## src/rtl/pipe_pkg.sv

```systemverilog
// pipe_pkg: shared pcsource encodings, bubble word, fetch FSM states and a saturating increment.
package pipe_pkg;

    localparam logic [1:0] PCS_SEQ = 2'b00;
    localparam logic [1:0] PCS_BR  = 2'b01;
    localparam logic [1:0] PCS_REG = 2'b10;
    localparam logic [1:0] PCS_JMP = 2'b11;

    localparam logic [31:0] NOP_INST = 32'h0000_0000;

    typedef enum logic [1:0] {IDLE, REQ, DROP} fetch_state_e;

    function automatic logic [31:0] sat_inc(input logic [31:0] v);
        return &v ? v : v + 32'd1;
    endfunction

endpackage

```

## src/rtl/pipe_if_reg.sv

```systemverilog
// pipe_if_reg: stage register with load enable and bubble insert; reusable for any later stage.
module pipe_if_reg #(
    parameter logic [31:0] NOP = 32'h0000_0000
) (
    input  logic        clock,
    input  logic        reset,
    input  logic        en_i,
    input  logic        bubble_i,
    input  logic [31:0] inst_i,
    input  logic [31:0] pc4_i,
    output logic [31:0] inst_o,
    output logic [31:0] pc4_o,
    output logic        valid_o
);

    logic [31:0] inst_q;
    logic [31:0] pc4_q;
    logic        valid_q;

    always_ff @(posedge clock or posedge reset) begin
        if (reset) begin
            inst_q  <= NOP;
            pc4_q   <= 32'd0;
            valid_q <= 1'b0;
        end else if (en_i) begin
            inst_q  <= bubble_i ? NOP : inst_i;
            pc4_q   <= pc4_i;
            valid_q <= !bubble_i;
        end
    end

    assign inst_o  = inst_q;
    assign pc4_o   = pc4_q;
    assign valid_o = valid_q;

endmodule

```

## src/rtl/pipe_fetch.sv

```systemverilog
// pipe_fetch: IF stage + IF/ID register with stall skid buffer and redirect drop.
// Optional perf counters enabled by defining PIPE_FETCH_PERF_EN.
module pipe_fetch
    import pipe_pkg::*;
#(
    parameter logic [31:0] RESET_PC = 32'h0000_0000,
    parameter logic [31:0] NOP_INST = pipe_pkg::NOP_INST
) (
    input  logic        clock,
    input  logic        reset,
    input  logic [1:0]  pcsource,
    input  logic [31:0] bpc,
    input  logic [31:0] jpc,
    input  logic [31:0] rpc,
    input  logic        wpcir,
    input  logic        dbubble,
    output logic        imem_req,
    output logic [31:0] imem_addr,
    input  logic [31:0] imem_rdata,
    input  logic        imem_ack,
    output logic [31:0] pc,
    output logic [31:0] dpc4,
    output logic [31:0] inst,
    output logic        dvalid
`ifdef PIPE_FETCH_PERF_EN
   ,output logic [31:0] perf_fetched,
    output logic [31:0] perf_squashed,
    output logic [31:0] perf_stall
`else
`endif
);

    fetch_state_e state_q, state_d;
    logic [31:0]  pc_q, pc_d, skid_q, skid_d;
    logic         skid_v_q, skid_v_d;
    logic [31:0]  pc4, target, word;
    logic         done, redirect;

    assign pc4    = pc_q + 32'd4;
    assign target = pcsource == PCS_BR  ? bpc :
                    pcsource == PCS_REG ? rpc :
                    pcsource == PCS_JMP ? jpc : pc4;
    assign word   = skid_v_q ? skid_q : imem_rdata;
    // a word parked in the skid register completes without touching memory
    assign done     = state_q == REQ && wpcir && (skid_v_q || imem_ack);
    assign redirect = state_q == REQ && wpcir && !skid_v_q && !imem_ack && dbubble;

    always_comb begin
        state_d  = state_q;
        pc_d     = pc_q;
        skid_d   = skid_q;
        skid_v_d = skid_v_q;
        case (state_q)
            IDLE: state_d = REQ;
            REQ: begin
                if (done) begin
                    pc_d     = target;
                    skid_v_d = 1'b0;
                end else if (redirect) begin
                    pc_d    = target;
                    state_d = DROP;
                end else if (!wpcir && imem_ack && !skid_v_q) begin
                    skid_v_d = 1'b1;
                    skid_d   = imem_rdata;
                end
            end
            DROP: begin
                pc_d    = wpcir && dbubble ? target : pc_q;
                state_d = imem_ack ? REQ : DROP;
            end
            default: state_d = IDLE;
        endcase
    end

    always_ff @(posedge clock or posedge reset) begin
        if (reset) begin
            state_q  <= IDLE;
            pc_q     <= RESET_PC;
            skid_q   <= 32'd0;
            skid_v_q <= 1'b0;
        end else begin
            state_q  <= state_d;
            pc_q     <= pc_d;
            skid_q   <= skid_d;
            skid_v_q <= skid_v_d;
        end
    end

    assign imem_req  = state_q == REQ && wpcir && !skid_v_q;
    assign imem_addr = pc_q;
    assign pc        = pc_q;

    pipe_if_reg #(.NOP(NOP_INST)) u_if_id (
        .clock    (clock),
        .reset    (reset),
        .en_i     (wpcir),
        .bubble_i (!(done && !dbubble)),
        .inst_i   (word),
        .pc4_i    (pc4),
        .inst_o   (inst),
        .pc4_o    (dpc4),
        .valid_o  (dvalid)
    );

`ifdef PIPE_FETCH_PERF_EN
    logic [31:0] fetched_q, squashed_q, stall_q;

    always_ff @(posedge clock or posedge reset) begin
        if (reset) begin
            fetched_q  <= 32'd0;
            squashed_q <= 32'd0;
            stall_q    <= 32'd0;
        end else begin
            fetched_q  <= done && !dbubble ? sat_inc(fetched_q) : fetched_q;
            squashed_q <= (done && dbubble) || redirect ? sat_inc(squashed_q) : squashed_q;
            stall_q    <= !wpcir ? sat_inc(stall_q) : stall_q;
        end
    end

    assign perf_fetched  = fetched_q;
    assign perf_squashed = squashed_q;
    assign perf_stall    = stall_q;
`else
`endif

endmodule

```

## config.mk

```make
export PLATFORM = ihp-sg13g2
export DESIGN_NAME = pipe_fetch
export DESIGN_NICKNAME = d
export VERILOG_FILES = /design/src/rtl/pipe_pkg.sv /design/src/rtl/pipe_if_reg.sv /design/src/rtl/pipe_fetch.sv
export SDC_FILE = /design/constraint.sdc
export NUM_CORES = 1
export LEC_CHECK = 0
export BUFFER_PORTS_ARGS = -buffer_cell sg13g2_buf_2
export CAP_MARGIN = 30
export CORE_ASPECT_RATIO = 0.6
export CORE_MARGIN = 17
export CORE_UTILIZATION = 40
export CTS_CLUSTER_DIAMETER = 50
export DETAILED_ROUTE_END_ITERATION = 16
export GPL_TIMING_DRIVEN = 0
export PLACE_DENSITY = 0.77
export SYNTH_ARGS = -nofsm -noshare
export SYNTH_HDL_FRONTEND = slang
export SYNTH_SLANG_ARGS = --single-unit
```

## constraint.sdc

```tcl
create_clock -name clock -period 4.26 [get_ports clock]
set_input_delay 0 -clock clock [delete_from_list [all_inputs] [get_ports clock]]
set_output_delay 0 -clock clock [all_outputs]
set_load 0.005 [all_outputs]
```

# --- Word level (Yosys, flattened, before mapping) ---
# Index checks and enable logic that the tools add are counted.
totals:
  regBits: 132
  input_bits: 135
op_classes:
  n_bitwise: 2
  eq_ne: 10
  reduce_logical: 21
  mux: 16
  addsub: 1
ops:
  columns: ["cell", "count"]
  rows:
  - ["$mux 32", 8]
  - ["$pmux 32 s2", 1]
  - ["$add 32x3->32 const B", 1]
  - ["$logic_and 1x1->1", 9]
  - ["$ne 2x2->1 const B", 4]
  - ["$eq 2x2->1 const B", 3]
  - ["$mux 2", 3]
  - ["$pmux 2 s3", 1]
  - ["$reduce_and 3->1", 2]
  - ["$eq 2x1->1 const B", 2]
  - ["$logic_not 1->1", 4]
  - ["$reduce_and 4->1", 1]
  - ["$reduce_bool 2->1", 2]
  - ["$mux 1", 3]
  - ["$ne 3x3->1 const B", 1]
  - ["$logic_not 2->1", 1]
  - ["$not 1->1", 2]
  - ["$reduce_and 2->1", 1]
  - ["$logic_or 1x1->1", 1]

# --- Longest topological paths before layout ---
# Gate-level depths: netlist of the first run.
depth:
  depth_word: 8
  ltp_mapped: 9
  depth_no_buf: 5

# --- Hierarchy ---
# A second synthesis of the first run with hierarchy kept.
unflattened:
  cells_unflattened: 724
  area_unflattened_um2: 13327.3
by_module_without_submodules:
  columns: ["mod", "area_per_inst_um2", "instances", "cells_per_inst", "seq_area_each_um2"]
  rows:
  - ["pipe_fetch", 8548.2, 1, 548, 3282.2]
  - ["pipe_if_reg", 4779.1, 1, 176, 3184.3]

# --- Least setup slack after synthesis of the first run ---
# Ideal clock, no wire load.
synth_timing:
  path_type: "reg-to-reg"
  start: "register pc_q[14], in the netlist imem_addr[14]"
  end: "register pc_q[30], in the netlist imem_addr[30]"
  n_path_buf: 3
  required_time_ns: 4.136
  period_less_slack_ns: 1.392
  setup_slack_ns: 2.868
  stages_incl_launch_ff: 9
  arrival_time_ns: 1.268
  setup_time_ns: 0.124
  path_cell_list: "dfrbpq_1 > buf_2 > and4_1 > buf_2 > and4_1 > buf_2 > nand4_1 > and3_1 > or4_1"
synth_between:
  elab_chain_len: 7
synth_lines:
  columns: ["item", "line_no", "rtl"]
  rows:
  - ["from (decl)", "pipe_fetch.sv:34", "logic [31:0] pc_q, pc_d, skid_q, skid_d;"]
  - ["from (signal assigned)", "pipe_fetch.sv:83", "pc_q <= pc_d;"]
  - ["$add 32x3->32 *", "pipe_fetch.sv:39", "assign pc4 = pc_q + 32'd4;"]
  - ["$mux 32 *", "pipe_fetch.sv:42", "pcsource == PCS_JMP ? jpc : pc4;"]
  - ["$mux 32 *", "pipe_fetch.sv:41", "pcsource == PCS_REG ? rpc :"]
  - ["$mux 32 *", "pipe_fetch.sv:40", "assign target = pcsource == PCS_BR ? bpc :"]
  - ["$mux 32", "pipe_fetch.sv:59", "end else if (redirect) begin"]
  - ["$mux 32", "pipe_fetch.sv:56", "if (done) begin"]
  - ["$pmux 32 s2 *", "pipe_fetch.sv:53", "case (state_q)"]
# Mark *: on every way between the ends. The rest lies on a longest branch, timed or not. The select of a mux whose other input is x is not followed.
# A chain may end at the register's enable or synchronous reset.

# --- Worst setup path in the final report of the first run ---
layout_timing:
  start: "register skid_v_q"
  end: "register pc_q[8], in the netlist imem_addr[8]"
layout_between:
  elab_chain_len: 6
layout_lines:
  columns: ["item", "line_no", "rtl"]
  rows:
  - ["from (decl)", "pipe_fetch.sv:35", "logic skid_v_q, skid_v_d;"]
  - ["from (signal assigned)", "pipe_fetch.sv:85", "skid_v_q <= skid_v_d;"]
  - ["$logic_not 1->1", "pipe_fetch.sv:46", "assign redirect = state_q == REQ && wpcir && !skid_v_q && !imem_ack && dbubble;"]
  - ["$logic_and 1x1->1 (3 in series)", "pipe_fetch.sv:46", null]
  - ["$ne 3x3->1 (no source line)", null, null]
  - ["$reduce_and 3->1 (no source line)", null, null]
# Parallel ways exist; a longest one is shown, timed or not.

==> results by group, run 1 <==
Clock tree
  – Clock buffer count from CTS: 49
  – Max Buffers Root-to-Sink: 3
  – CTS root buf: buf_8
  – CTS Hold Bufs: 93
  – Clock Sink Count: 132
  – Post_cts resized: 0
  – Worst skew pair latency: 0.36 ns
  – Post-CTS setup buffers: 0
  – CTS tree: built
  – H-tree depth: 5
  – Clk pin slew, worst setup/hold paths: 0.03 ns

Job
  – Max Cap Viol: 0

Timing
  – Final Max Slew Viols: 0
  – Clk_skew: 0.00785 ns
  – Final setup vio count: 0
  – Fmax: 393 MHz
  – Crit path time final: 2.55 ns
  – RSZ-0062 raised after global routing: false
  – Final Cycle Share: 0.598
  – Final hold vios: 0
  – Worst slew margin: 0.803
  – Worst slew pin tran: 0.494 ns
  – Max-fanout violation count: 1
  – Final setup margin: 1.71 ns
  – Setup TNS: 0 ns

Route
  – TritonRoute pass-1 iters: 5
  – Metal4 routed WL: 1810 µm
  – Post-DR wirelength/cell: 32.9 µm
  – Initial DRC Count: 579
  – Routed via count: 7,677
  – Post-DRT Antenna Nets: 0
  – # DRC: 0
  – Vias per cell: 6.07
  – Routed WL: 41,700 µm
  – Metal2 Wirelength: 20,200 µm
  – Metal3 wire len: 19,500 µm

Floorplan
  – Tap cells: 0
  – I/O pin count: 265
  – Die height: 174 µm
  – Die Area: 0.0463 mm²
  – # rows: 36
  – Die width: 267 µm
  – Core Box Area: 0.0315 mm²
  – Initial Util: 0.411

Synthesis
  – Mapped Area: 0.0130 mm²
  – Ys Warns: 1
  – Flops & latches, synth: 132
  – Post-Synthesis Cells: 784
  – Mean Syn Cell Area: 16.6 µm²
  – Distinct cells, synth: 31
  – Syn_nets: 919
  – Share of the yosys chip area belonging to registers: 0.498
  – Ys flop type: dfrbpq_1

Critical path
  – CP Capture Type: flop
  – WS Path Type: reg -> reg
  – Startpoint Class: flop
  – Worst Path Max Fanout: 8
  – Critical path arrival: 2.79 ns
  – Required time of the worst setup path: 4.51 ns

Cells and area
  – Area Overhead vs Synth: 45.8%
  – Share of post-route cells with drive strength above 1: 0.254
  – Final #Nets: 1,398
  – N_diodes: 0
  – Fill cell count: 1,609

Power and ir drop
  – Net Sw Frac: 0.258
  – Flop pwr share: 0.454
  – P_leak: 953 nW
  – Clk network pwr share: 0.278
  – Power Total: 5.74 mW
  – Switch Pwr: 1.48 mW
  – Worst IR Drop VDD: 0.00534 V
  – Power per Cell Area: 303 mW/mm²
  – Internal: 4.26 mW
  – Logic gate share of total power: 0.269

Place
  – DP Wirelength: 32,000 µm
  – Final GP Congestion: 0.600
  – Port Buffers: 261
  – Pre-CTS setup slack: 2.27 ns

Global routing
  – Vias in the first global route: 7,767
  – Total gr overflow: 0
  – Overall global routing resource usage: 0.116
  – Global-route wire length before repair: 61,400 µm
  – Initial antenna violation count: 0
  – Largest net degree at the start of global routing: 17

Run status
  – Violated checks: fanout limit
  – Status: finished with violations

Worst hold path
  – Hold Path Class: in -> reg
## final timing paths
path,start,end,slack [ns],cells past startpoint
worst max-delay path,skid_v_q,imem_addr[8],1.71,13
worst min-delay path,jpc[30],imem_addr[30],0.04,5
worst max register to register,skid_v_q,imem_addr[8],1.71,13
worst min register to register,u_if_id.inst_o[12],u_if_id.inst_o[12],0.29,2
max in group asynchronous,reset,imem_addr[20],3.53,5
min in group asynchronous,reset,u_if_id.pc4_o[31],0.08,3
## power by group through the flow
stage / sequential (mW) / combinational, mW / clock, mW
floorplan: 2.55 / 0.753 / 0
global placement: 2.61 / 1.35 / 0
detailed placement: 2.61 / 1.43 / 0
CTS: 2.60 / 1.52 / 1.60
global route: 2.65 / 1.68 / 1.66
finish: 2.61 / 1.54 / 1.59
## through the flow
stage          utilization  area (µm²)  instances  hold WS (ns)
6_report             0.600       18900       1265        0.0409
5_1_grt              0.600       18900       1265        0.0290
4_1_cts              0.600       18900       1265       0.00124
3_5_place_dp         0.504       15900       1119         0.201
3_3_place_gp         0.486       15300       1045         0.197
2_1_floorplan            -       13000        784         0.116
## cell families (layout without fill, tap and decap cells)
logic type | after synthesis | in the layout | synth area share
buffers and inverters | 135 | 616 | 0.0730
AND/OR/NAND/NOR | 221 | 221 | 0.149
flip-flops | 132 | 132 | 0.498
XOR/XNOR | 30 | 30 | 0.0336
AO/OA/AOI/OAI | 208 | 208 | 0.156
multiplexers | 58 | 58 | 0.0903
## cell type report
class | count | area [µm²] | share of cell area
clock inverter | 4 | 21.8 | 0.00115
inverter | 42 | 229 | 0.0121
multi-input combinational | 517 | 5570 | 0.294
buffer | 93 | 719 | 0.0380
timing repair buffer | 428 | 4420 | 0.234
sequential | 132 | 6470 | 0.342
clock buffer | 49 | 1500 | 0.0795
## state kept, by name (all words and copies together) (netlist names)
signal           count
imem_addr           32
skid_q              32
skid_v_q             1
state_q              2
u_if_id.inst_o      32
u_if_id.pc4_o       32
u_if_id.valid_o      1
## layer usage
layer   GRT usage  part of all wire  vias up
Metal1          -                 -     3760
Metal2      0.273              0.48     3612
Metal3      0.196              0.47      290
Metal4    0.00187             0.043       15
Metal5   0.000514            0.0036        -
## cells in the final DEF, fill, tap and decap left out, drive strengths merged, types with 14 or more instances in the layout
master / n
dlygate4sd3: 93
nand4: 14
nand2: 60
and2: 52
mux2: 52
inv: 46
nor2: 43
buf: 477
a21oi: 92
xnor2: 22
a22oi: 36
o21ai: 63
dfrbpq: 132
## cells in the mapped netlist, types with 2 or more instances
master,n,area share
buf_2,7,0.0049
nand2_1,60,0.034
and2_1,52,0.036
or2_1,4,0.0028
nand3_1,12,0.0084
inv_1,42,0.018
and4_1,6,0.0067
a22oi_1,36,0.030
nand2b_1,6,0.0042
buf_1,83,0.046
nand4_1,14,0.012
o21ai_1,63,0.044
xor2_1,8,0.0089
buf_4,2,0.0022
and3_1,6,0.0059
nor3_1,7,0.0049
nor2b_1,3,0.0021
a21oi_1,92,0.064
a221oi_1,4,0.0045
xnor2_1,22,0.025
nor2_1,43,0.024
mux2_1,52,0.073
nor4_1,2,0.0017
a21o_1,13,0.013
mux4_1,6,0.018
or4_1,3,0.0034
dfrbpq_1,132,0.50
## critical path, cell delays in order (launching register included)
cell and delay [ns]:
dfrbpq_1 0.16, buf_2 0.08, buf_1 0.14, or2_1 0.13
a22oi_1 0.22, nand2b_1 0.13, buf_1 0.08, buf_1 0.19
buf_1 0.16, buf_1 0.20, a221oi_1 0.08, dlygate4sd3_1 0.41
nor2_1 0.07, dlygate4sd3_1 0.38
(Power assumes the default switching activity.)
==> run 2: changes to the inputs <==
clock period = 2.5 ns   (was 4.26 ns; I/O delays follow)
==> results by group, run 2 (synthesis results as in run 1) <==
Cells and area
  – Commonest non-fill, non-tap cell in the layout: buf_2
  – N_diodes: 0 (unchanged)
  – Final Instance Area: 0.0189 mm² (+0.11%)
  – Area of the multi-input gates: 0.00557 mm² (unchanged)
  – Area Overhead vs Synth: 46.0%
  – Final Instance Count excl. Fillers: 1,267 (+0.16%)
  – Final #Nets: 1,400 (+0.14%)
  – Most frequent cells in the layout: 271 x buf_2, 156 x buf_1, 132 x dfrbpq_1, 93 x dlygate4sd3_1, 92 x a21oi_1
  – Share of post-route cells with drive strength above 1: 0.256 (+0.00197)
  – Storage element area: 0.00647 mm² (unchanged)
  – Fill cell count: 1,607 (-0.12%)
  – Layout Utilization: 0.601 (+0.000632)

Critical path
  – Required time of the worst setup path: 2.75 ns (-1.76 ns)
  – Worst Path Max Fanout: 8 (unchanged)
  – CP Depth: 13 (unchanged)
  – Reg2Reg Launch Point: skid_v_q
  – R2R setup slack: 0.17 ns (-1.55 ns)
  – Capture point of the worst reg-to-reg path: imem_addr[8]
  – CP Buf/Inv Count: 8 (unchanged)
  – Crit path max-delay family: buffers and inverters
  – CP Capture Type: flop
  – CP max stage cell: dlygate4sd3_1
  – Startpoint Class: flop
  – CP Capture Point: imem_addr[8]
  – Largest stage delay, worst path: 0.41 ns (about the same)
  – WS Path Type: reg -> reg
  – Crit path from: skid_v_q
  – Crit-path cells: buf_2 -> buf_1 -> or2_1 -> a22oi_1 -> nand2b_1 -> buf_1 -> buf_2 -> buf_1 -> buf_2 -> a221oi_1 -> dlygate4sd3_1 -> nor2_1 -> dlygate4sd3_1
  – Reg2Reg Depth: 13 (unchanged)
  – Critical path arrival: 2.58 ns (-0.21 ns)

Power and ir drop
  – Power per Cell Area: 517 mW/mm² (+70%)
  – P_leak: 953 nW (about the same)
  – Worst IR Drop VDD: 0.00902 V (+69%)
  – Power Total: 9.79 mW (+71%)

Clock tree
  – CTS tree: built
  – Clock buffer count from CTS: 49 (unchanged)
  – CTS root buf: buf_8
  – Max Buffers Root-to-Sink: 3 (unchanged)
  – H-tree depth: 5 (unchanged)
  – Clock Sink Count: 132 (unchanged)
  – Clk pin slew, worst setup/hold paths: 0.03 ns (about the same)
  – Worst skew pair latency: 0.36 ns (about the same)

Timing
  – Final setup margin: 0.167 ns (-1.55 ns)
  – Final setup vio count: 0 (unchanged)
  – Setup TNS: 0 ns (unchanged)
  – RSZ-0062 raised after global routing: false
  – Final hold vios: 0 (unchanged)
  – Final Max Slew Viols: 0 (unchanged)
  – Final Cycle Share: 0.933 (+0.336)
  – Crit path time final: 2.33 ns (-0.213 ns)
  – Max-fanout violation count: 1 (unchanged)
  – Clk_skew: 0.00785 ns (-0.00000322 ns)
  – Worst slew margin: 0.804 (about the same)
  – Worst hold margin: 0.0387 ns (-0.00220 ns)
  – Fmax: 429 MHz (+9.1%)
  – Worst slew pin tran: 0.492 ns (-0.00124 ns)

Route
  – Routed via count: 7,699 (+0.29%)
  – # DRC: 0 (unchanged)
  – Vias per cell: 6.08 (+0.13%)
  – TritonRoute pass-1 iters: 4 (-1)
  – Post-DRT Antenna Nets: 0 (unchanged)
  – Initial DRC Count: 490 (-15%)
  – Post-DR wirelength/cell: 32.9 µm (-0.11%)
  – Routed WL: 41,700 µm (about the same)

Floorplan
  – Initial Util: 0.411 (unchanged)
  – Core Box Area: 0.0315 mm² (unchanged)
  – I/O pin count: 265 (unchanged)
  – Die width: 267 µm (unchanged)
  – Tap cells: 0 (unchanged)
  – Die height: 174 µm (unchanged)
  – Die Area: 0.0463 mm² (unchanged)
  – # rows: 36 (unchanged)

Place
  – Pre-CTS setup slack: 0.505 ns (-1.76 ns)
  – Port Buffers: 261 (unchanged)
  – Placed Cells: 1,119 (unchanged)
  – Placed Area: 0.0159 mm² (unchanged)
  – Final GP Congestion: 0.600 (unchanged)
  – DP Wirelength: 32,000 µm (unchanged)

Global routing
  – Total gr overflow: 0 (unchanged)
  – Global-route wire length before repair: 61,400 µm (unchanged)
  – Vias in the first global route: 7,767 (unchanged)
  – Initial antenna violation count: 0 (unchanged)
  – Largest net degree at the start of global routing: 17 (unchanged)
  – Overall global routing resource usage: 0.116 (unchanged)

Worst hold path
  – Hold Path Class: in -> reg

Run status
  – Violated checks: fanout limit
  – Status: finished with violations

Job
  – Max Cap Viol: 0 (unchanged)
run 2: cell count changes in the layout (fill, tap and decap cells not counted), sizes merged:
cell	delta
buf	+2
run 2: worst min path at each step:
| stage | startpoint | depth (start not counted) | slack (ns) | end |
|---|---|---|---|---|
| detailed placement | imem_rdata[11] | 2 | 0.20 | skid_q[11] |
| global route | rpc[24] | 5 | 0.03 | imem_addr[24] |
| finish | jpc[14] | 5 | 0.04 | imem_addr[14] |
| CTS | rpc[12] | 5 | 0.001 | imem_addr[12] |
| floorplan | imem_ack | 2 | 0.12 | skid_v_q |
| global placement | imem_rdata[18] | 2 | 0.20 | skid_q[18] |
run 2: timing repair:
action / 4_1_cts / 5_1_grt
hold buffers: 93 / 0
setup buffers: 0 / 2
endpoints found under the hold margin: 99 / 0
resized for setup: 0 / 3
setup endpoints to repair: 0 / 1
run 2: tightest hold or removal path, cell delays in order:
cell and delay [ns]:
buf_2 0.06, mux2_1 0.09, a22oi_1 0.06, a21oi_1 0.07
a21o_1 0.07
run 2: cell type report:
cell class / count / share of cell area
multi-input combinational: 517 / 0.294
sequential: 132 / 0.341
buffer: 93 / 0.0379
timing repair buffer: 430 / 0.234
inverter: 42 / 0.0121
clock buffer: 49 / 0.0794
clock inverter: 4 / 0.00115
run 2: layer usage:
layer / part of all wire / vias up / GRT usage / wire length, µm
Metal2: 0.48 / 3611 / 0.273 / 20200
Metal1: - / 3760 / - / -
Metal3: 0.47 / 319 / 0.196 / 19500
Metal4: 0.046 / 9 / 0.00187 / 1910
Metal5: 0.0024 / - / 0.000514 / 100
run 2: report_power, final:
| group | switching, mW | internal [mW] |
|---|---|---|
| clock network | 0.816 | 1.90 |
| registers | 0.452 | 3.99 |
| logic | 1.26 | 1.37 |
==> run 3: changes to the inputs <==
CELL_PAD_IN_SITES_DETAIL_PLACEMENT = 1   (was not set)
CELL_PAD_IN_SITES_GLOBAL_PLACEMENT = 1   (was not set)
CORE_ASPECT_RATIO = 2   (was 0.6)
PLACE_DENSITY = 0.93   (was 0.77)
==> results by group, run 3 (synthesis results as in run 1) <==
Run status
  – Status: finished with violations
  – Violated checks: fanout limit

Timing
  – Worst slew margin: 0.783 (-0.0210)
  – Worst slew pin tran: 0.545 ns (+0.0525 ns)
  – Final Cycle Share: 0.949 (+0.0158)
  – Crit path time final: 2.37 ns (+0.0395 ns)
  – Fmax: 421 MHz (-1.7%)
  – Final Max Slew Viols: 0 (unchanged)
  – RSZ-0062 raised after global routing: false
  – Clk_skew: 0.00889 ns (+0.00105 ns)
  – Final hold vios: 0 (unchanged)
  – Max-fanout violation count: 1 (unchanged)
  – Final setup vio count: 0 (unchanged)

Critical path
  – CP max stage cell: nor4_2
  – Largest stage delay, worst path: 0.49 ns (+0.08 ns)
  – Worst Path Max Fanout: 8 (unchanged)
  – Required time of the worst setup path: 2.73 ns (-0.02 ns)
  – WS Path Type: reg -> reg
  – R2R setup slack: 0.13 ns (-0.04 ns)
  – Crit-path cells: nand4_1 -> buf_2 -> buf_1 -> nor4_2 -> buf_8 -> buf_1 -> nand3_1 -> o21ai_1 -> a22oi_1
  – Critical path arrival: 2.60 ns (+0.02 ns)
  – Crit-path most repeated cell: buf_1
  – CP Capture Type: flop
  – Startpoint Class: flop

Global routing
  – Vias in the first global route: 8,684 (+12%)
  – Total gr overflow: 0 (unchanged)
  – Overall global routing resource usage: 0.146 (+0.0307)
  – Largest net degree at the start of global routing: 17 (unchanged)
  – Global-route wire length before repair: 74,500 µm (+21%)
  – Initial antenna violation count: 0 (unchanged)

Route
  – Initial DRC Count: 755 (+54%)
  – Routed WL: 51,700 µm (+24%)
  – TritonRoute pass-1 iters: 5 (+1)
  – Post-DRT Antenna Nets: 0 (unchanged)
  – Vias per cell: 6.79 (+12%)
  – Post-DR wirelength/cell: 41.1 µm (+25%)
  – # DRC: 0 (unchanged)
  – Routed via count: 8,542 (+11%)

Floorplan
  – Tap cells: 0 (unchanged)
  – Die Area: 0.0466 mm² (+0.74%)
  – # rows: 66 (+83%)
  – Die width: 161 µm (-39%)
  – Core Box Area: 0.0316 mm² (+0.21%)
  – Initial Util: 0.411 (-0.000850)
  – Die height: 289 µm (+66%)
  – I/O pin count: 265 (unchanged)

Place
  – Placed Cells: 1,118 (-0.089%)
  – DP Wirelength: 34,200 µm (+6.7%)
  – Final GP Congestion: 0.599 (-0.25%)
  – Port Buffers: 261 (unchanged)

Power and ir drop
  – Internal: 7.23 mW (-0.38%)
  – Flop pwr share: 0.447 (-0.006)
  – Power Total: 10.0 mW (+2.6%)
  – Net Sw Frac: 0.280 (+0.0217)
  – P_leak: 823 nW (-14%)
  – Logic gate share of total power: 0.278 (+0.009)
  – Power per Cell Area: 534 mW/mm² (+3.4%)
  – Switch Pwr: 2.81 mW (+11%)
  – Worst IR Drop VDD: 0.00616 V (-32%)
  – Clk network pwr share: 0.275 (-0.002)

Cells and area
  – N_diodes: 0 (unchanged)
  – Most frequent cells in the layout: 268 x buf_2, 158 x buf_1, 132 x dfrbpq_1, 92 x a21oi_1, 85 x dlygate4sd3_1
  – Share of post-route cells with drive strength above 1: 0.255 (-0.000555)
  – Final Instance Count excl. Fillers: 1,258 (-0.71%)
  – Final #Nets: 1,391 (-0.64%)
  – Commonest non-fill, non-tap cell in the layout: buf_2
  – Area Overhead vs Synth: 44.9%

Clock tree
  – Clk pin slew, worst setup/hold paths: 0.03 ns (about the same)
  – Clock buffer count from CTS: 49 (unchanged)
  – Worst skew pair latency: 0.37 ns (about the same)
  – H-tree depth: 5 (unchanged)
  – CTS tree: built
  – CTS root buf: buf_8
  – Max Buffers Root-to-Sink: 3 (unchanged)
  – Clock Sink Count: 132 (unchanged)

Job
  – Max Cap Viol: 0 (unchanged)

Worst hold path
  – Hold Path Class: in -> reg
-- run 3: cell count changes in the layout (fill, tap and decap cells not counted), sizes merged --
cell	previous run	this run
dlygate4sd3	93	85
buf	479	478
-- run 3: timing repair --
item / 4_1_cts / 5_1_grt
hold buffers: 85 / 0
setup buffers: 0 / 2
endpoints found under the setup margin: 0 / 1
endpoints found under the hold margin: 95 / 0
gates resized for setup: 0 / 0
-- run 3: worst max-delay path, delay by kind of cell (launching register included) --
| kind | cells | cell delay [ns] |
|---|---|---|
| AND/OR/NAND/NOR | 3 | 0.95 |
| buffers and inverters | 4 | 0.74 |
| flip-flops | 1 | 0.27 |
| AO/OA/AOI/OAI | 2 | 0.27 |
-- run 3: final timing paths --
path,from,endpoint,cells after the start
max,imem_addr[2],imem_addr[21],9
min,bpc[17],imem_addr[17],5
max reg2reg,imem_addr[2],imem_addr[21],9
min reg2reg,u_if_id.inst_o[8],u_if_id.inst_o[8],2
max in group asynchronous,reset,u_if_id.inst_o[2],6
min in group asynchronous,reset,imem_addr[7],4
-- run 3: final cells by class --
| cell class | count | area [µm²] |
|---|---|---|
| fillers | 2039 | 12800 |
| clock inverters | 4 | 21.8 |
| repair buffers | 421 | 4300 |
| clock buffers | 49 | 1500 |
| plain buffers | 93 | 719 |
| flip-flops and latches | 132 | 6470 |
| multi-input cells | 517 | 5570 |
| inverters | 42 | 229 |
-- run 3: per-layer routing --
metal,GRT usage,wire [µm],up-vias
Metal3,0.183,19200,528
Metal4,0.0372,5430,6
Metal5,0,14,-
Metal1,-,-,3744
Metal2,0.391,27000,4264
-- run 3: through the flow --
stage | setup TNS (ns) | hold slack [ns] | setup slack [ns] | area (µm²) | util
after floorplan | 0 | 0.116 | 0.0364 | 13000 | -
after global placement | -117.11 | 0.201 | -0.945 | 15300 | 0.485
after detailed placement | 0 | 0.200 | 0.313 | 15900 | 0.502
after CTS | 0 | 0.00174 | 0.158 | 18800 | 0.594
after global routing | 0 | 0.00807 | 0.0248 | 18800 | 0.595
final | 0 | 0.0262 | 0.127 | 18800 | 0.595
-- run 3: power by group through the flow --
stage | combinational [mW] | sequential (mW) | clock [mW]
final | 2.80 | 4.49 | 2.76
after detailed placement | 2.50 | 4.45 | 0
after global placement | 2.30 | 4.44 | 0
after floorplan | 1.28 | 4.35 | 0
after global routing | 3.00 | 4.56 | 2.88
after CTS | 2.65 | 4.44 | 2.74
